### config.mk
export PLATFORM = ihp-sg13g2
export DESIGN_NAME = mem_wb_skid_buf
export DESIGN_NICKNAME = d
export VERILOG_FILES = /design/src/rtl/mem_wb_skid_buf.sv
export SDC_FILE = /design/constraint.sdc
export NUM_CORES = 1
export LEC_CHECK = 0
export BUFFER_PORTS_ARGS = -buffer_cell sg13g2_buf_2
export CAP_MARGIN = 20
export CORE_MARGIN = 22
export CORE_UTILIZATION = 50
export CTS_BUF_LIST = sg13g2_buf_2
export DETAILED_ROUTE_END_ITERATION = 8
export GPL_ROUTABILITY_DRIVEN = 0
export MAX_ROUTING_LAYER = Metal4
export PLACE_DENSITY = 0.76
export SLEW_MARGIN = 5
export SYNTH_ARGS = -nofsm -noshare
export SYNTH_HDL_FRONTEND = slang
export SYNTH_SLANG_ARGS = --single-unit
### constraint.sdc
create_clock -name clk -period 1 [get_ports clk]
set_input_delay 0.1 -clock clk [delete_from_list [all_inputs] [get_ports clk]]
set_output_delay 0.1 -clock clk [all_outputs]
set_load 0.03 [all_outputs]
### src/rtl/mem_wb_skid_buf.sv
// MEM/WB pipeline register with a 2-entry skid buffer, flush and a write-back
// forwarding tap. All state updates on the falling edge of clk.
// Optional: define MEM_WB_STATS_EN to add saturating stall/bubble counters.
module mem_wb_skid_buf #(
   parameter int WB_W        = 4,
   parameter int DATA_W      = 32,
   parameter int ALU_W       = 16,
   parameter int REG_W       = 3,
   parameter int WREN_BIT    = 0,
   parameter int MEM2REG_BIT = 1
`ifdef MEM_WB_STATS_EN
   ,parameter int CNT_W      = 16
`endif
) (
   input  logic              clk,
   input  logic              rst,
   input  logic              enable,
   input  logic              flush,
   input  logic              i_valid,
   output logic              o_ready,
   input  logic [WB_W-1:0]   i_WB,
   input  logic [DATA_W-1:0] i_MemData,
   input  logic [ALU_W-1:0]  i_alu,
   input  logic [REG_W-1:0]  i_Rdst,
   output logic              o_valid,
   input  logic              i_ready,
   output logic [WB_W-1:0]   o_WB,
   output logic [DATA_W-1:0] o_MemData,
   output logic [ALU_W-1:0]  o_alu,
   output logic [REG_W-1:0]  o_Rdst,
   output logic              fwd_valid,
   output logic [REG_W-1:0]  fwd_rdst,
   output logic [ALU_W-1:0]  fwd_data
`ifdef MEM_WB_STATS_EN
   ,output logic [CNT_W-1:0] stall_cnt
   ,output logic [CNT_W-1:0] bubble_cnt
`endif
);

   typedef struct packed {
      logic [WB_W-1:0]   wb;
      logic [DATA_W-1:0] mem;
      logic [ALU_W-1:0]  alu;
      logic [REG_W-1:0]  rdst;
   } pay_t;

   pay_t main_q, main_d, skid_q, skid_d, in_pay;
   logic main_vld_q, main_vld_d, skid_vld_q, skid_vld_d;
   logic in_fire, out_fire;

   assign in_pay   = '{wb: i_WB, mem: i_MemData, alu: i_alu, rdst: i_Rdst};
   // Disabled cycles see no handshakes at all.
   assign in_fire  = enable & i_valid & ~skid_vld_q;
   assign out_fire = enable & main_vld_q & i_ready;

   // Next-state: EMPTY / ONE / FULL implied by the two valid bits; flush overrides.
   always_comb begin
      main_d     = main_q;
      skid_d     = skid_q;
      main_vld_d = main_vld_q;
      skid_vld_d = skid_vld_q;
      if (out_fire) begin
         if (skid_vld_q) begin
            main_d     = skid_q;
            skid_vld_d = 1'b0;
         end else if (in_fire) begin
            main_d     = in_pay;
         end else begin
            main_vld_d = 1'b0;
         end
      end else if (in_fire) begin
         if (main_vld_q) begin
            skid_d     = in_pay;
            skid_vld_d = 1'b1;
         end else begin
            main_d     = in_pay;
            main_vld_d = 1'b1;
         end
      end
      // Bubble: drop everything and zero WB so nothing can write back.
      if (flush) begin
         main_d     = main_q;
         skid_d     = skid_q;
         main_d.wb  = '0;
         skid_d.wb  = '0;
         main_vld_d = 1'b0;
         skid_vld_d = 1'b0;
      end
   end

   // Buffer registers; reset clears payload too so outputs read 0.
   always_ff @(negedge clk) begin
      if (rst) begin
         main_q     <= '0;
         skid_q     <= '0;
         main_vld_q <= 1'b0;
         skid_vld_q <= 1'b0;
      end else begin
         main_q     <= main_d;
         skid_q     <= skid_d;
         main_vld_q <= main_vld_d;
         skid_vld_q <= skid_vld_d;
      end
   end

   assign o_ready   = ~skid_vld_q;
   assign o_valid   = main_vld_q;
   assign o_WB      = main_q.wb;
   assign o_MemData = main_q.mem;
   assign o_alu     = main_q.alu;
   assign o_Rdst    = main_q.rdst;

   assign fwd_valid = main_vld_q & main_q.wb[WREN_BIT];
   assign fwd_rdst  = main_q.rdst;
   assign fwd_data  = main_q.wb[MEM2REG_BIT] ? main_q.mem[ALU_W-1:0] : main_q.alu;

`ifdef MEM_WB_STATS_EN
   logic [CNT_W-1:0] stall_q, stall_d, bubble_q, bubble_d;

   // Saturating counters, advanced only on enabled edges; flush does not clear.
   always_comb begin
      stall_d  = stall_q;
      bubble_d = bubble_q;
      if (enable) begin
         if (main_vld_q && !i_ready && stall_q != '1) stall_d = stall_q + CNT_W'(1);
         if (!main_vld_q && bubble_q != '1)          bubble_d = bubble_q + CNT_W'(1);
      end
   end

   // Counter registers.
   always_ff @(negedge clk) begin
      if (rst) begin
         stall_q  <= '0;
         bubble_q <= '0;
      end else begin
         stall_q  <= stall_d;
         bubble_q <= bubble_d;
      end
   end

   assign stall_cnt  = stall_q;
   assign bubble_cnt = bubble_q;
`endif

endmodule

### ihp-sg13g2_excerpts/config.mk
# Some lines of ihp-sg13g2/config.mk
# A value set with ?= is a default, which the design's own settings replace.
export DONT_USE_CELLS += \
sg13g2_lgcp_1 \
sg13g2_sighold \
sg13g2_slgcp_1 \
sg13g2_dfrbp_2
export MIN_ROUTING_LAYER    ?= Metal2
export MAX_ROUTING_LAYER    ?= Metal5
### ihp-sg13g2_excerpts/tech.lef
# Some lines of ihp-sg13g2/lef/sg13g2_tech.lef
LAYER Metal1
  TYPE ROUTING ;
  DIRECTION HORIZONTAL ;
  PITCH 0.42 ;
  WIDTH 0.16 ;
END Metal1
LAYER Metal2
  TYPE ROUTING ;
  DIRECTION VERTICAL ;
  PITCH 0.48 ;
  WIDTH 0.20 ;
END Metal2
LAYER Metal3
  TYPE ROUTING ;
  DIRECTION HORIZONTAL ;
  PITCH 0.42 ;
  WIDTH 0.20 ;
END Metal3
LAYER Metal4
  TYPE ROUTING ;
  DIRECTION VERTICAL ;
  PITCH 0.48 ;
  WIDTH 0.20 ;
END Metal4
LAYER Metal5
  TYPE ROUTING ;
  DIRECTION HORIZONTAL ;
  PITCH 0.42 ;
  WIDTH 0.20 ;
END Metal5
# Some lines of ihp-sg13g2/lef/sg13g2_stdcell.lef
SITE CoreSite
  CLASS CORE ;
  SIZE 0.48 BY 3.78 ;
END CoreSite
### ihp-sg13g2_excerpts/setRC.tcl
# Some lines of ihp-sg13g2/setRC.tcl
# Resistance in kohm and capacitance in pF, per um of wire. Final timing uses extracted values instead.
set_layer_rc -layer Metal2 -resistance 2.53519E-03 -capacitance 1.69121E-04
set_layer_rc -layer Metal3 -resistance 1.54329E-03 -capacitance 1.82832E-04
set_layer_rc -layer Metal4 -resistance 6.31424E-04 -capacitance 1.66454E-04
set_layer_rc -layer Metal5 -resistance 6.84051E-04 -capacitance 8.57431E-05
set_wire_rc -signal -resistance 2.07259E-03 -capacitance 1.73072E-04
set_wire_rc -clock -resistance 2.48603E-03 -capacitance 1.44812E-04
### ihp-sg13g2_excerpts/cells.lib
/* An excerpt, not the whole library; the values are those that the flow read. It holds, for a
   selection of cell families, the type with the most instances after synthesis. Other cells,
   attributes and tables are omitted. */
/* ihp-sg13g2/lib/sg13g2_stdcell_typ_1p20V_25C.lib */
library (sg13g2_stdcell_typ_1p20V_25C) {
  delay_model : table_lookup;
  capacitive_load_unit (1,pf);
  leakage_power_unit : "1pW";
  time_unit : "1ns";
  voltage_unit : "1V";
  nom_temperature : 25;
  nom_voltage : 1.2;
  operating_conditions (sg13g2_stdcell_typ_1p20V_25C) {
    process : 1;
    temperature : 25;
    voltage : 1.2;
  }
  cell (sg13g2_a21oi_1) {
    area : 9.072;
    cell_leakage_power : 114.477;
    pin (Y) {
      direction : "output";
      function : "!((A1*A2)+B1)";
    }
    pin (A1) {
      direction : "input";
      capacitance : 0.00301392;
    }
    pin (A2) {
      direction : "input";
      capacitance : 0.00304949;
    }
    pin (B1) {
      direction : "input";
      capacitance : 0.00287829;
    }
  }
  cell (sg13g2_dfrbpq_1) {
    area : 48.9888;
    cell_leakage_power : 510.516;
    pin (Q) {
      direction : "output";
      function : "IQ";
    }
    pin (CLK) {
      direction : "input";
      capacitance : 0.00276968;
    }
    pin (D) {
      direction : "input";
      capacitance : 0.00141962;
    }
    pin (RESET_B) {
      direction : "input";
      capacitance : 0.00508666;
    }
    ff (IQ,IQN) {
      clear : "RESET_B'";
      clocked_on : "CLK";
      next_state : "D";
    }
  }
  cell (sg13g2_inv_1) {
    area : 5.4432;
    cell_leakage_power : 63.0032;
    pin (Y) {
      direction : "output";
      function : "!(A)";
    }
    pin (A) {
      direction : "input";
      capacitance : 0.00286745;
    }
  }
  cell (sg13g2_nand2_1) {
    area : 7.2576;
    cell_leakage_power : 81.2456;
    pin (Y) {
      direction : "output";
      function : "!(A*B)";
    }
    pin (A) {
      direction : "input";
      capacitance : 0.00288593;
    }
    pin (B) {
      direction : "input";
      capacitance : 0.00297812;
    }
  }
}
== Yosys cells after proc, flatten, opt, wreduce, memory -nomap -nowiden ==
Index checks and enable logic that the tools add are counted.

* Memory bits (read-only): 0
* Output and inout port bits: 77
* Bits in latches: 0
* Bits in writable memories: 0
* Memories: 0
* Word-level logic and storage cells: 41
* Register bits after elaboration: 112

* $mul: 0
* Shifts and indexed selects: 0
* Equality and inequality tests: 3
* Mux-type cells: 10
* Divide/modulo/power cells: 0
* $add $sub $neg: 0
* Bitwise operators: 8
* Order comparisons: 0
* Reduce and logical (&&, ||, !) cells: 10

{| class="wikitable"
|+ Operators with widths
! cell !! number
|-
| $mux 55 || 5
|-
| $mux 16 || 1
|-
| $reduce_and 3->1 || 3
|-
| $reduce_and 4->1 || 2
|-
| $and 1x1->1 || 5
|-
| $mux 1 || 4
|-
| $ne 2x2->1 const B || 2
|-
| $reduce_bool 2->1 || 2
|-
| $not 1->1 || 3
|-
| $reduce_or 3->1 || 1
|-
| $ne 2x1->1 const B || 1
|-
| $reduce_and 2->1 || 1
|-
| $reduce_or 2->1 || 1
|}

== Longest topological paths before layout ==
* Depth in word-level cells: 5
* Depth in mapped cells: 8
* Gate-level depth less buffers: 4

== The excerpt's cells in the synthesized netlist ==
{| class="wikitable"
|+ Instances and area
! cell !! number !! area of all instances (um^2)
|-
| nand2_1 || 182 || 1320.9
|-
| dfrbpq_1 || 112 || 5486.7
|-
| a21oi_1 || 106 || 961.6
|-
| inv_1 || 52 || 283.0
|-
| types not in the excerpt (23) || 164 || 2119.2
|-
| total || 616 || 10171.5
|}

==> impl_metrics.csv <==
group,metric,value,unit
timing,slew_viol_final,0,
clocking,insertion_delay,410,ps
timing,worst_pin_slew,226,ps
timing,setup_slack,-709,ps
timing,rsz0062_at_grt,"true",
setup_path,reg2reg_slack,-460,ps
timing,tns,-64830,ps
die,die_height,187,microns
die,io_pins,138,
timing,skew,47.6,ps
setup_path,path_class,"flop to primary output",
final_layout,fill_cells,284,
pwr,p_leak,0.347,uW
route,ant_nets,0,
logic_synthesis,synth-main-ff-cell,"dfrbpq_1",
final_layout,area_growth,86.2,%
clocking,htree_levels,4,
clocking,cts_num_sinks,112,
clocking,cts_buffer_depth,2,
setup_path,max_stage_delay,200,ps
final_layout,final_cell_area,18900,sq um
min_path,hold_end,"skid_q[44]",
die,die_x,187,microns
logic_synthesis,synthTopCellsByCount,"nand2_1 (182), dfrbpq_1 (112), a21oi_1 (106), inv_1 (52), a221oi_1 (51)",
route,drtIter0Drc,879,
timing,setup_viol_count_final,187,
setup_path,r2r_end,"o_MemData[6]",
setup_path,crit_chain,"buf_8 > buf_8 > o21ai_1 > buf_2",
setup_path,startpoint_type,"flop",
timing,finalHoldViolations,0,
die,coreArea,19900,sq um
grt,grtUsageTotal,17.0,%
logic_synthesis,yosys-top-cells-area,"dfrbpq_1 (54%), nand2_1 (13%), a21oi_1 (9.5%), a221oi_1 (7.3%), inv_1 (2.8%)",
logic_synthesis,syn_avg_cell_area,16.5,sq um
grt,grt_pass1_vias,6555,
timing,fanout_violations,1,
min_path,hold_class,"flop to flop",
timing,max_slew_margin,91.0,%
job,timing.max_cap.violations,0,
clocking,cts.reportedPaths.clkPinSlew,40,ps
route,drcViolationCount,0,
route,first_pass_iters,7,
setup_path,crit_path_max_fanout,8,
setup_path,r2r-start,"o_valid",
final_layout,seq_area,5570,sq um
run_status,failed_checks,"max-fanout violations, negative setup slack",
grt,grt_max_degree,17,
setup_path,rr_worst_depth,8,
logic_synthesis,synth_cells,616,
final_layout,drive_gt1_share,47.9,%
route,wl_per_cell,37.4,microns
final_layout,fin_nets,1232,
setup_path,path_common_cell,"buf_8",
logic_synthesis,yosys.area.top_type_share,53.9,%
die,taps,0,
clocking,ctsHoldBuffers,0,
setup_path,cp.required,900,ps
route,num_vias,7668,
setup_path,end_kind,"primary output",
min_path,hold-path-cell-count,2,
logic_synthesis,synth_seq_cells,112,
route,via_per_inst,6.56,
route,wirelength,43800,microns
run_status,outcome,"finished, violations left",
die,row_count,37,
pwr,vdd_drop_max,9.71,mV
setup_path,slowest_stage,"dfrbpq_2",
place,dp_hpwl,20200,microns
final_layout,diodes,0,
pwr,powerDensity,566,nW/um^2
grt,grt_pass1_wl,47800,microns
clocking,root_buffer,"buf_2",
place,io_buffers,137,
logic_synthesis,synth_cell_type_count,27,
logic_synthesis,synth_warnings,1,
logic_synthesis,synth.largest_area_cell,"dfrbpq_1",
logic_synthesis,synthesis.area,10200,sq um
die,initial_core_util,51.2,%
logic_synthesis,synth_most_common_cell,"nand2_1",
setup_path,cp.arrival,1610,ps
grt,antenna_found_initial,0,
logic_synthesis,ys_seq_area_share,53.9,%
place,placed_cell_area,13500,sq um
grt,grt_overflow,0,
die,die_area,34800,sq um
min_path,worstHoldStart,"skid_q[44]",
final_layout,multiInputGateArea,4460,sq um
clocking,tritoncts,"done",
clocking,numCtsBuffers,17,
routing by layer:
layer	share of wire (%)	global-route usage [%]	vias to the layer above	wire length, microns
Metal2	48	33.5	3686	21100
Metal4	15	1.60	0	6760
Metal1	-	-	3164	-
Metal3	36	16.1	818	15900
Metal5	0	-	-	0
layout make-up:
class | count | area share (%)
timing repair buffer | 373 | 37.1
sequential | 112 | 29.4
multi-input combinational | 392 | 23.6
tie | 112 | 4.29
clock inverter | 112 | 3.22
inverter | 51 | 1.53
clock buffer | 17 | 0.814
how the worst max path moves through the flow:
stage	startpoint	to
floorplan	i_valid	o_alu[0]
global placement	i_valid	o_MemData[3]
detailed placement	i_valid	o_alu[9]
CTS	o_WB[1]	fwd_data[10]
global route	o_WB[1]	fwd_data[10]
finish	o_WB[1]	fwd_data[0]
stage by stage:
| stage | hold slack, ps | total power [uW] | util (%) | worst slack (ps) | cells |
|---|---|---|---|---|---|
| finish | 321 | 10700 | 95.3 | -709 | 1169 |
| global route | 331 | 11000 | 95.3 | -771 | 1169 |
| CTS | 299 | 9720 | 85.8 | -657 | 1145 |
| detailed placement | 287 | 7630 | 67.7 | -639 | 965 |
| global placement | 278 | 7600 | 67.7 | -548 | 965 |
| floorplan | 274 | 7270 | - | -364 | 727 |
cells by family after synthesis:
group / Yosys count / synth area share, %
other: 1 / 0.0714
buffers and inverters: 111 / 11.1
flip-flops: 112 / 53.9
multiplexers: 1 / 0.178
AND/OR/NAND/NOR: 209 / 15.7
AO/OA/AOI/OAI: 182 / 19.0
flip-flops by register name (all words and copies together) (netlist names):
name	cells
o_alu	16
skid_q	55
o_MemData	32
o_WB	4
fwd_rdst	3
skid_vld_q	1
o_valid	1
critical path, delay by kind of cell, from the launching register on:
kind                   cells  cell delay, ps
flip-flops                 1             200
AO/OA/AOI/OAI              1             170
buffers and inverters      3             350
repair_timing:
item / in CTS / in global routing
resized for setup: 372 / 191
setup buffers: 54 / 51
setup endpoints to repair: 187 / 188
pin swaps: 125 / 69
power breakdown:
group | switching (uW) | internal (uW)
clock | 2150 | 686
combinational | 745 | 851
sequential | 73.7 | 6210
cells in the final DEF (no fill, tap or decap), types with 2 or more instances in the layout:
cell type / count
dfrbpq_2: 48
nand2_2: 115
buf_4: 13
nor3_2: 3
nor2b_2: 4
a21oi_2: 87
o21ai_1: 25
a221oi_1: 51
dfrbpq_1: 64
inv_1: 162
buf_8: 103
nor2_1: 2
nand2_1: 67
tiehi: 112
a21oi_1: 19
buf_1: 91
buf_16: 62
nand3_1: 5
nor2b_1: 3
buf_2: 121
(Power assumes the default switching activity.)
